**src/rtl/mod_n_updown_counter.sv**
```systemverilog
// Modulo-N up/down counter with enable, range-checked parallel load, terminal-count
// pulse and load-error pulse. Define MOD_N_CNT_SAT_EN for saturating (non-wrapping) counts.
module mod_n_updown_counter #(
  parameter int WIDTH     = 4,
  parameter int MODULUS   = 12,
  parameter int RESET_VAL = 0
) (
  input  logic             clk,
  input  logic             rst,
  input  logic             en,
  input  logic             load,
  input  logic             up_down,
  input  logic [WIDTH-1:0] data_in,
  output logic [WIDTH-1:0] data_out,
  output logic             tc,
  output logic             load_err
);

  if (MODULUS < 2) begin : g_chk_mod_min
    $error("mod_n_updown_counter: MODULUS must be >= 2");
  end
  if (MODULUS > (2 ** WIDTH)) begin : g_chk_mod_max
    $error("mod_n_updown_counter: MODULUS must be <= 2**WIDTH");
  end
  if ((RESET_VAL < 0) || (RESET_VAL >= MODULUS)) begin : g_chk_rst_val
    $error("mod_n_updown_counter: RESET_VAL must be in 0..MODULUS-1");
  end

  localparam logic [WIDTH-1:0] MAX_VAL = WIDTH'(MODULUS - 1);
  localparam logic [WIDTH-1:0] RST_VAL = WIDTH'(RESET_VAL);
  // One extra bit so MODULUS == 2**WIDTH is representable in the load range check.
  localparam logic [WIDTH:0]   MOD_EXT = (WIDTH + 1)'(MODULUS);

`ifdef MOD_N_CNT_SAT_EN
  localparam bit SATURATE = 1'b1;
`else
  localparam bit SATURATE = 1'b0;
`endif

  typedef enum logic [1:0] {
    OP_HOLD,
    OP_LOAD,
    OP_UP,
    OP_DOWN
  } op_e;

  logic [WIDTH-1:0] data_d, data_q;
  logic             tc_d, tc_q;
  logic             load_err_d, load_err_q;
  logic             valid_load;
  logic             at_max;
  logic             at_zero;
  op_e              op;

  assign valid_load = load && ({1'b0, data_in} < MOD_EXT);
  assign at_max     = (data_q == MAX_VAL);
  assign at_zero    = (data_q == '0);

  always_comb begin
    if (valid_load)   op = OP_LOAD;
    else if (!en)     op = OP_HOLD;
    else if (up_down) op = OP_UP;
    else              op = OP_DOWN;
  end

  // NOTE: every output of this block gets a default first so no path leaves a
  // value unassigned, which would otherwise infer a latch.
  always_comb begin
    data_d     = data_q;
    tc_d       = 1'b0;
    load_err_d = load && !valid_load;
    unique case (op)
      OP_LOAD: data_d = data_in;
      OP_UP: begin
        if (at_max) begin
          tc_d   = 1'b1;
          data_d = SATURATE ? data_q : '0;
        end else begin
          data_d = data_q + WIDTH'(1);
        end
      end
      OP_DOWN: begin
        if (at_zero) begin
          tc_d   = 1'b1;
          data_d = SATURATE ? data_q : MAX_VAL;
        end else begin
          data_d = data_q - WIDTH'(1);
        end
      end
      default: data_d = data_q;
    endcase
  end

  // NOTE: state registers use non-blocking assignments so every flop samples the
  // pre-edge values of the others, regardless of statement order.
  always_ff @(posedge clk) begin
    if (rst) begin
      data_q     <= RST_VAL;
      tc_q       <= 1'b0;
      load_err_q <= 1'b0;
    end else begin
      data_q     <= data_d;
      tc_q       <= tc_d;
      load_err_q <= load_err_d;
    end
  end

  assign data_out = data_q;
  assign tc       = tc_q;
  assign load_err = load_err_q;

endmodule
```
**config.mk**
```make
export PLATFORM = ihp-sg13g2
export DESIGN_NAME = mod_n_updown_counter
export DESIGN_NICKNAME = d
export VERILOG_FILES = /design/src/rtl/mod_n_updown_counter.sv
export SDC_FILE = /design/constraint.sdc
export NUM_CORES = 1
export LEC_CHECK = 0
export BUFFER_PORTS_ARGS = -buffer_cell sg13g2_buf_4
export CORE_AREA = 18 18 81 84
export DETAILED_ROUTE_END_ITERATION = 12
export DIE_AREA = 0 0 99 102
export HOLD_SLACK_MARGIN = 0.12
export PLACE_DENSITY = 0.39
export SLEW_MARGIN = 20
export SYNTH_ARGS = -nofsm -noshare
export SYNTH_HDL_FRONTEND = slang
export SYNTH_SLANG_ARGS = --single-unit
```
**constraint.sdc**
```tcl
create_clock -name clk -period 1.2 [get_ports clk]
set_input_delay 0.36 -clock clk [delete_from_list [all_inputs] [get_ports clk]]
set_output_delay 0.36 -clock clk [all_outputs]
set_load 0.01 [all_outputs]
```
==> results of run 1 <==
==> layout by cell type (no fill, tap or decap) <==
cell             Yosys  layout
sg13g2_nor3_1        2       2
sg13g2_nor2_1        4       4
sg13g2_a21oi_2       1       1
sg13g2_tiehi         1       6
sg13g2_and2_1        2       2
sg13g2_nand3_1       1       1
sg13g2_nand4_1       3       3
sg13g2_nor2_2        2       2
sg13g2_nor2b_1       2       2
sg13g2_inv_1         5       5
sg13g2_a221oi_1      4       4
sg13g2_buf_1         0       1
sg13g2_nand2b_1      2       2
sg13g2_dfrbpq_1      6       6
sg13g2_a21oi_1       3       3
sg13g2_mux2_1        3       3
sg13g2_nand2_2       3       3
sg13g2_o21ai_1       1       1
sg13g2_buf_2         0       3
sg13g2_a22oi_1       2       2
sg13g2_nor2b_2       1       1
sg13g2_buf_4         0      14
sg13g2_nor3_2        1       1
sg13g2_xnor2_1       2       2
sg13g2_xor2_1        1       1
==> metal layers <==
layer   share of wire [%]  up-vias  track usage, %
Metal5                  0        -               0
Metal3                 45        4            4.61
Metal2                 53      174            6.21
Metal1                  -      231               -
Metal4                1.2        0               0
==> per-stage QoR <==
| stage | hold WS (ns) | util, % | power (W) | area [µm²] | worst slack (ns) |
|---|---|---|---|---|---|
| floorplan | 0.371 | - | 0.000364 | 844 | 0.308 |
| global placement | 0.403 | 25.7 | 0.000412 | 1030 | 0.181 |
| detailed placement | 0.396 | 25.7 | 0.000409 | 1030 | 0.169 |
| CTS | 0.368 | 26.4 | 0.000509 | 1060 | 0.229 |
| global route | 0.360 | 26.4 | 0.000535 | 1060 | 0.142 |
| finish | 0.369 | 26.4 | 0.000502 | 1060 | 0.248 |
==> logic make-up after synthesis <==
family,count (synthesis),share of synthesized area [%]
DFF,6,36.4
other,1,0.899
and+or+nand+nor,23,28.1
AOI/OAI and AO/OA,11,16.2
muxes,3,6.74
xor gates and xnor gates,3,5.39
buffers and inverters,6,6.29
==> sequential cells by signal, indices dropped and copies added (netlist names) <==
name	flops
tc	1
data_out	4
load_err	1
==> worst max path at each step <==
stage / cells after the start / startpoint / slack, ns / end
2_1_floorplan: 5 / en / 0.31 / data_out[2]
3_3_place_gp: 5 / data_in[2] / 0.18 / data_out[2]
3_5_place_dp: 5 / data_in[2] / 0.17 / data_out[2]
4_1_cts: 4 / data_out[0] / 0.23 / data_out[2]
5_1_grt: 4 / data_out[0] / 0.14 / data_out[2]
6_report: 4 / data_out[0] / 0.25 / data_out[3]
==> layout make-up <==
cell class | count | area, µm² | area share [%]
Tie cell | 6 | 43.5 | 4.12
Inverter | 5 | 27.2 | 2.57
Multi-Input combinational cell | 40 | 455 | 43.1
Sequential cell | 6 | 294 | 27.8
Timing Repair Buffer | 15 | 210 | 19.9
Clock buffer | 3 | 27.2 | 2.57
==> power groups by stage <==
stage	clock network [W]	registers, W	logic [W]
floorplan	0	0.000304	0.0000600
global placement	0	0.000305	0.000107
detailed placement	0	0.000305	0.000104
CTS	0.000103	0.000302	0.000105
global route	0.000116	0.000303	0.000115
finish	0.0000970	0.000302	0.000104
==> worst max-delay path, stage by stage (launching register included) <==
cell and delay [ns]:
sg13g2_dfrbpq_1 0.29, sg13g2_nand2_2 0.11, sg13g2_mux2_1 0.16, sg13g2_nand4_1 0.11, sg13g2_a221oi_1 0.14
==> impl_metrics.yaml, run 1 <==
status:
  status: "complete, no violations"
synthesis:
  synth.top_cells.by_area: "sg13g2_dfrbpq_1 36%, sg13g2_a221oi_1 7.2%, sg13g2_mux2_1 6.7%, sg13g2_nand2_2 4.0%, sg13g2_nand4_1 4.0%"
  synthFlopType: "sg13g2_dfrbpq_1"
  post_synth_design_cell_area_um2: 807
  synth_commonest_cells: "6 x sg13g2_dfrbpq_1, 5 x sg13g2_inv_1, 4 x sg13g2_a221oi_1, 4 x sg13g2_nor2_1"
  share_of_synthesized_area_occupied_by_flip_flops_and_latches_pct: 36.4
  synth.ff_latch_count: 6
  yosys.area.top_type: "sg13g2_dfrbpq_1"
  yosys.cell_count.top_type: "sg13g2_dfrbpq_1"
  syn-mean-instance-area_um2: 15.2
  synth.distinct_cells: 23
  number_of_instances_in_the_synthesized_netlist: 53
  yosys_warnings: 1
  yosys.area.top_type_share_pct: 36.4
worst_setup_path:
  data_arrival_time_of_the_critical_path_ns: 0.96
  worstPathMaxFanout: 6
  worstSetupStartpointType: "flop"
  worstReg2RegStart: "data_out[0]"
  worstSetupEndpointType: "flop"
  timing.reg2reg.setup_slack_ns: 0.25
  ff2ff_path_depth: 4
  cp_data_required_time_ns: 1.20
  critical_path.reg2reg.endpoint: "data_out[3]"
  critical_path_class: "flop to flop"
routing:
  route.detailed.vias_per_inst: 5.45
  routed_wirelength_um: 1720
  drtPass1Iterations: 4
  metal4RoutedLength_um: 21
  remaining_drcs: 0
  dr.first_iter.drc_count: 28
  dr_wl_metal3_um: 781
  routedWlPerCell_um: 22.9
  route.antenna.remaining_nets: 0
  routedLengthmetal2_um: 917
  routed-via-count: 409
global_routing:
  global_route_wire_length_before_repair_um: 2880
  grt_use_total_pct: 2.67
  grt_start_max_net_pins: 9
  grt_pass1_vias: 466
  antenna_found_initial: 0
  grt_overflow: 0
layout:
  antenna_cells: 0
  synthToLayoutAreaGrowth_pct: 31.0
  layoutNonFillerInstCount: 75
  finish.net_count: 86
  filler_cell_count: 290
  drive_above_1_share_pct: 33.3
floorplan:
  die-height_um: 102
  die_width_um: 99
  n_tap_cell: 0
  row_count: 17
  design.die.area_um2: 10100
  core_region_area_um2: 4010
  starting_density_of_the_core_pct: 20.1
  num_io_pins: 15
min_path:
  holdCritStartpoint: "rst"
  hold_end: "tc"
  hold-path-cell-count: 2
  hold_path.class: "input pin to flop"
power:
  share_clk_of_total_power_pct: 19.3
  net-switching-power_w: 0.000109
  sequentialPowerShare_pct: 60.1
  ir_worst_vdd_mv: 1.75
  power.share.combinational_pct: 20.6
  power.internal_w: 0.000393
  power.share.switching_pct: 21.7
  p_leak_nw: 187
  pwr_density_cell_nw_per_um2: 475
cts:
  cts_htree_levels: 1
  cts-hold-fix-buffers: 0
  cts_sinks: 6
  tritoncts.num_buffers: 3
  clock_latency_on_the_worst_skew_pair_ns: 0.15
  cts.repair_timing.setup_buffer_count: 0
  tritoncts: "built"
  clk_tree_root_cell: "sg13g2_buf_2"
  cts-root-to-sink-buffers: 2
  clkSlewWorstSetupHoldPaths_ns: 0.04
  cts_repair_resize_count: 0
place:
  routabilityCongestion: 0.462
  dpl_hpwl_um: 1380
  io_buffer_count: 14
  place.detailed.instances: 72
sta:
  rsz0062_at_grt: "false"
  final-setup-viol-count: 0
  worst_slew_margin_rel_pct: 92.7
  final.min_clock_period_ns: 0.952
  final.period_utilization_pct: 79.3
  clock-skew-final_ns: 0.00342
  tightest_slew_ns: 0.182
  drv_slew: 0
  drv_fanout: 0
  timing_hold_violations_final: 0
  setup_tns_ns: 0
  maxClockFrequency_ghz: 1.05
job:
  max_cap_viols: 0
No activity file was read; power rests on OpenSTA's default activity.
==> run 2, diff against run 1 <==
ABC_AREA = 1   (was unset)
clock period = 0.98 ns   (was 1.2 ns; I/O delays follow)
==> impl_metrics.yaml, run 2 <==
floorplan:
  row_count: 17
  core_region_area_um2: 4010
  die-height_um: 102
  die_width_um: 99
  n_tap_cell: 0
  design.die.area_um2: 10100
  starting_density_of_the_core_pct: 20.0
  num_io_pins: 15
sta:
  drv_slew: 0
  timing_hold_violations_final: 0
  final-setup-viol-count: 0
  final.period_utilization_pct: 84.4
  setup_tns_ns: 0
  clock-skew-final_ns: 0.00593
  final_critical_path_setup_slack_ns: 0.153
  final.min_clock_period_ns: 0.827
  rsz0062_at_grt: "false"
  drv_fanout: 0
  tightest_slew_ns: 0.176
  worst_slew_margin_rel_pct: 93.0
  maxClockFrequency_ghz: 1.21
synthesis:
  yosys.cell_count.top_type: "sg13g2_nor2_1"
  synth-xor-area-share_pct: 0
  yosys.area.top_type_share_pct: 36.7
  synth.ff_latch_count: 6
  dominant_combinational_cell_family_by_area_after_synthesis: "simple AND/OR/NAND/NOR gates"
  synth_commonest_cells: "12 x sg13g2_nor2_1, 10 x sg13g2_nand2_1, 8 x sg13g2_inv_1"
  yosys_warnings: 1
  syn-mean-instance-area_um2: 11.9
  number_of_instances_in_the_synthesized_netlist: 67
  muxShareOfSynthArea_pct: 0
  synth_compound_area_share_pct: 12.7
  synthFlopType: "sg13g2_dfrbpq_1"
  synth.distinct_cells: 16
  synth_simple_gate_area_share_pct: 44.2
  share_of_synthesized_area_occupied_by_flip_flops_and_latches_pct: 36.7
  post_synth_design_cell_area_um2: 800
  yosys.area.top_type: "sg13g2_dfrbpq_1"
  synth.top_cells.by_area: "sg13g2_dfrbpq_1 37%, sg13g2_nor2_1 11%, sg13g2_nand2_1 9.1%, sg13g2_a21oi_1 5.7%, sg13g2_inv_1 5.4%"
cts:
  cts_repair_resize_count: 0
  cts.repair_timing.setup_buffer_count: 0
  cts-root-to-sink-buffers: 2
  clock_latency_on_the_worst_skew_pair_ns: 0.15
  cts-hold-fix-buffers: 0
  cts_sinks: 6
  tritoncts: "built"
  cts_htree_levels: 1
  clk_tree_root_cell: "sg13g2_buf_2"
  clkSlewWorstSetupHoldPaths_ns: 0.04
  tritoncts.num_buffers: 3
place:
  preCtsSetupSlack_ns: -0.0172
  routabilityCongestion: 0.484
  dpl_hpwl_um: 1400
  place.detailed.instances: 86
  io_buffer_count: 14
routing:
  routed-via-count: 446
  route.antenna.remaining_nets: 0
  remaining_drcs: 0
  route.detailed.vias_per_inst: 5.01
  dr.first_iter.drc_count: 21
  routed_wirelength_um: 1690
  drtPass1Iterations: 4
  routedWlPerCell_um: 18.9
worst_setup_path:
  critical_path_class: "input pin to flop"
  worstSetupStartpointType: "input pin"
  setup.worst_path.start: "data_in[2]"
  worstPathMaxFanout: 5
  cp_data_required_time_ns: 1.01
  data_arrival_time_of_the_critical_path_ns: 0.86
  worstReg2RegStart: "data_out[0]"
  worstSetupEndpointType: "flop"
power:
  pwr_density_cell_nw_per_um2: 561
  power.share.combinational_pct: 19.8
  power.share.switching_pct: 21.7
  power.internal_w: 0.000468
  net-switching-power_w: 0.000130
  ir_worst_vdd_mv: 2.04
  sequentialPowerShare_pct: 60.4
  p_leak_nw: 185
  share_clk_of_total_power_pct: 19.8
layout:
  layout.cells.most_common_list: "14 x sg13g2_buf_4, 12 x sg13g2_nor2_1, 10 x sg13g2_nand2_1"
  drive_above_1_share_pct: 28.1
  filler_cell_count: 295
  synthToLayoutAreaGrowth_pct: 33.3
  finish.net_count: 100
  postLayoutCoreUtil_pct: 26.6
  antenna_cells: 0
  most_common_library_cell_in_the_layout_ignoring_fill_and_taps: "sg13g2_buf_4"
  layoutNonFillerInstCount: 89
  largest_reg_flops: 4
min_path:
  hold_path.class: "input pin to flop"
  holdCritStartpoint: "rst"
global_routing:
  grt_pass1_vias: 458
  global_route_wire_length_before_repair_um: 2740
  grt_start_max_net_pins: 7
  antenna_found_initial: 0
  grt_overflow: 0
  grt_use_total_pct: 2.59
job:
  max_cap_viols: 0
status:
  status: "complete, no violations"
[run 2: cell count changes after synthesis, moves of 2 or more]
cell / change
sg13g2_inv_1: +3
sg13g2_and2_1: -2
sg13g2_nand4_1: -3
sg13g2_a221oi_1: -4
sg13g2_nand2_1: +10
sg13g2_mux2_1: -3
sg13g2_nand3_1: +3
sg13g2_a21oi_1: +2
sg13g2_xnor2_1: -2
sg13g2_nor2_1: +8
sg13g2_nor2b_1: +2
[run 2: cells by family (layout without fill, tap and decap cells)]
kind of cell / Yosys count / count (layout)
other cells: 1 / 6
simple gates: 42 / 42
flops: 6 / 6
compound gates: 10 / 10
buf+inv: 8 / 25
[run 2: worst paths after layout]
path,to,slack [ns],depth (start not counted)
worst max-delay path,data_out[2],0.15,7
worst min-delay path,data_out[0],0.30,2
worst max register to register,data_out[3],0.16,7
worst min register to register,data_out[0],0.37,2
[run 2: metrics by stage]
step           total power [W]  hold slack, ns  area (µm²)
2_1_floorplan         0.000429           0.347         836
3_3_place_gp          0.000487           0.365        1040
3_5_place_dp          0.000485           0.364        1040
4_1_cts               0.000609           0.299        1070
5_1_grt               0.000638           0.297        1070
6_report              0.000598           0.302        1070
[run 2: cell type report]
class                   count  area, µm²  area share [%]
clock buffers               3       27.2            2.55
repair buffers             14        203            19.0
flip-flops and latches      6        294            27.6
multi-input cells          52        455            42.7
inverters                   8       43.5            4.08
tie cells                   6       43.5            4.08
[run 2: critical path, stage by stage]
cell and delay [ns]:
sg13g2_buf_4 0.07, sg13g2_nand2_2 0.06, sg13g2_nand2_2 0.06, sg13g2_nand3_1 0.17
sg13g2_nor2_1 0.10, sg13g2_nor2b_1 0.05, sg13g2_a21oi_2 0.06
[run 2: routing by layer]
metal / track usage (%) / vias to the layer above / routed length (µm)
Metal4: 0 / 0 / 19
Metal5: 0 / - / 0
Metal3: 4.83 / 5 / 933
Metal1: - / 259 / -
Metal2: 5.55 / 182 / 733
[run 2: power groups by stage]
stage / Combinational (W) / Sequential [W] / Clock (W)
after global routing: 0.000134 / 0.000363 / 0.000141
after CTS: 0.000120 / 0.000361 / 0.000127
final: 0.000118 / 0.000362 / 0.000118
after global placement: 0.000121 / 0.000366 / 0
after detailed placement: 0.000120 / 0.000366 / 0
after floorplan: 0.0000631 / 0.000366 / 0
==> run 3, diff against run 2 <==
clock period = 0.8 ns   (was 0.98 ns; I/O delays follow)
==> impl_metrics.yaml, run 3 (synthesized netlist as in run 2, its figures left out) <==
sta:
  tightest_slew_ns: 0.153
  final-setup-viol-count: 0
  timing_hold_violations_final: 0
  clock-skew-final_ns: 0.00348
  final.period_utilization_pct: 95.4
  drv_slew: 0
  drv_fanout: 0
  final.min_clock_period_ns: 0.763
  maxClockFrequency_ghz: 1.31
  setup_tns_ns: 0
  worst_slew_margin_rel_pct: 93.9
  rsz0062_at_grt: "true"
layout:
  largest_reg_flops: 4
  finish.net_count: 120
  antenna_cells: 0
  layout.cells.most_common_list: "17 x sg13g2_buf_1, 12 x sg13g2_nor2_1, 12 x sg13g2_buf_4"
  synthToLayoutAreaGrowth_pct: 59.4
  drive_above_1_share_pct: 33.9
  most_common_library_cell_in_the_layout_ignoring_fill_and_taps: "sg13g2_buf_1"
  final_design_area_no_fill_um2: 1280
floorplan:
  die-height_um: 102
  design.die.area_um2: 10100
  num_io_pins: 15
  die_width_um: 99
  row_count: 17
  n_tap_cell: 0
  starting_density_of_the_core_pct: 20.0
  core_region_area_um2: 4010
global_routing:
  global_route_wire_length_before_repair_um: 3110
  grt_pass1_vias: 529
  grt_overflow: 0
  grt_use_total_pct: 2.93
  antenna_found_initial: 0
  grt_start_max_net_pins: 7
cts:
  clk_tree_root_cell: "sg13g2_buf_2"
  clkSlewWorstSetupHoldPaths_ns: 0.04
  clock_latency_on_the_worst_skew_pair_ns: 0.15
  cts-root-to-sink-buffers: 2
  tritoncts: "built"
  cts-hold-fix-buffers: 0
  cts_htree_levels: 1
  cts_sinks: 6
  tritoncts.num_buffers: 3
worst_setup_path:
  worstPathMaxFanout: 3
  critical_path.slowest_cell: "sg13g2_dfrbpq_2"
  worstSetupEndpointType: "output port"
  cell_breakdown_of_the_critical_path: "buf_2 -> buf_4"
  worstSetupStartpointType: "flop"
  critical_path_class: "flop to output port"
  data_arrival_time_of_the_critical_path_ns: 0.52
  crit_family: "flip-flops"
  path_buf_inv: 2
  timing.critical_path.slowest_cell_delay_ns: 0.20
  cp_data_required_time_ns: 0.56
routing:
  routed_wirelength_um: 1850
  route.detailed.vias_per_inst: 4.53
  routed-via-count: 494
  routedWlPerCell_um: 17.0
  remaining_drcs: 0
  dr.first_iter.drc_count: 42
  drtPass1Iterations: 3
  route.antenna.remaining_nets: 0
power:
  power.share.switching_pct: 22.1
  share_clk_of_total_power_pct: 18.5
  pwr_density_cell_nw_per_um2: 618
  net-switching-power_w: 0.000174
  sequentialPowerShare_pct: 56.4
  p_leak_nw: 175
  ir_worst_vdd_mv: 4.74
  power.share.combinational_pct: 25.1
  power.internal_w: 0.000614
place:
  routabilityCongestion: 0.485
  placed_area_um2: 1150
  io_buffer_count: 14
  dpl_hpwl_um: 1540
status:
  status: "complete, no violations"
min_path:
  hold_path.class: "input pin to flop"
job:
  max_cap_viols: 0
-- run 3: path summary, 6_finish.rpt --
path | end | cells past startpoint | slack [ns] | startpoint
worst max-delay path | data_out[0] | 2 | 0.04 | data_out[0]
worst min register to register | data_out[0] | 3 | 0.40 | data_out[0]
worst min-delay path | data_out[0] | 2 | 0.24 | rst
worst max register to register | data_out[3] | 7 | 0.05 | data_out[1]
-- run 3: power by group through the flow --
stage / registers [W] / logic (W) / clock network [W]
final: 0.000445 / 0.000197 / 0.000146
after global routing: 0.000446 / 0.000223 / 0.000178
after CTS: 0.000440 / 0.000174 / 0.000157
after detailed placement: 0.000443 / 0.000172 / 0
after global placement: 0.000443 / 0.000174 / 0
after floorplan: 0.000448 / 0.0000773 / 0
-- run 3: per-stage QoR --
stage               setup slack (ns)  utilization (%)  instances  total power [W]  hold WS (ns)
detailed placement            -0.114             28.6        101         0.000616         0.401
global placement             -0.0934             28.6        101         0.000617         0.404
floorplan                     0.0490                -         72         0.000525         0.293
CTS                          0.00208             29.5        104         0.000771         0.241
finish                        0.0367             31.8        109         0.000788         0.244
global route                 -0.0196             31.8        109         0.000846         0.243
-- run 3: worst register-to-register path, stage delays in order (launching register included) --
cell and delay [ns]:
sg13g2_dfrbpq_2 0.20, sg13g2_nand2_2 0.09, sg13g2_inv_1 0.06, sg13g2_nor2_1 0.04
sg13g2_nor2_1 0.07, sg13g2_nor2_1 0.06, sg13g2_nor3_2 0.09, sg13g2_nor2b_1 0.04
-- run 3: timing repair --
item / 4_1_cts / 5_1_grt
setup endpoints to repair: 3 / 8
setup buffers: 0 / 5
endpoints found under the hold margin: 0 / 0
pin swaps: 1 / 9
gates resized for setup: 3 / 12
-- run 3: cell type report --
type,instances,area (µm²)
clock buffer,3,27.2
fill,288,2730
inverter,8,47.2
multi-input combinational,52,470
sequential,6,301
tie,6,43.5
timing repair buffer,34,386
-- run 3: per-layer routing --
metal	vias to the layer above	track usage (%)	wire length (µm)
Metal5	-	0	0
Metal4	0	0	52
Metal3	7	4.94	868
Metal2	190	6.96	929
Metal1	297	-	-
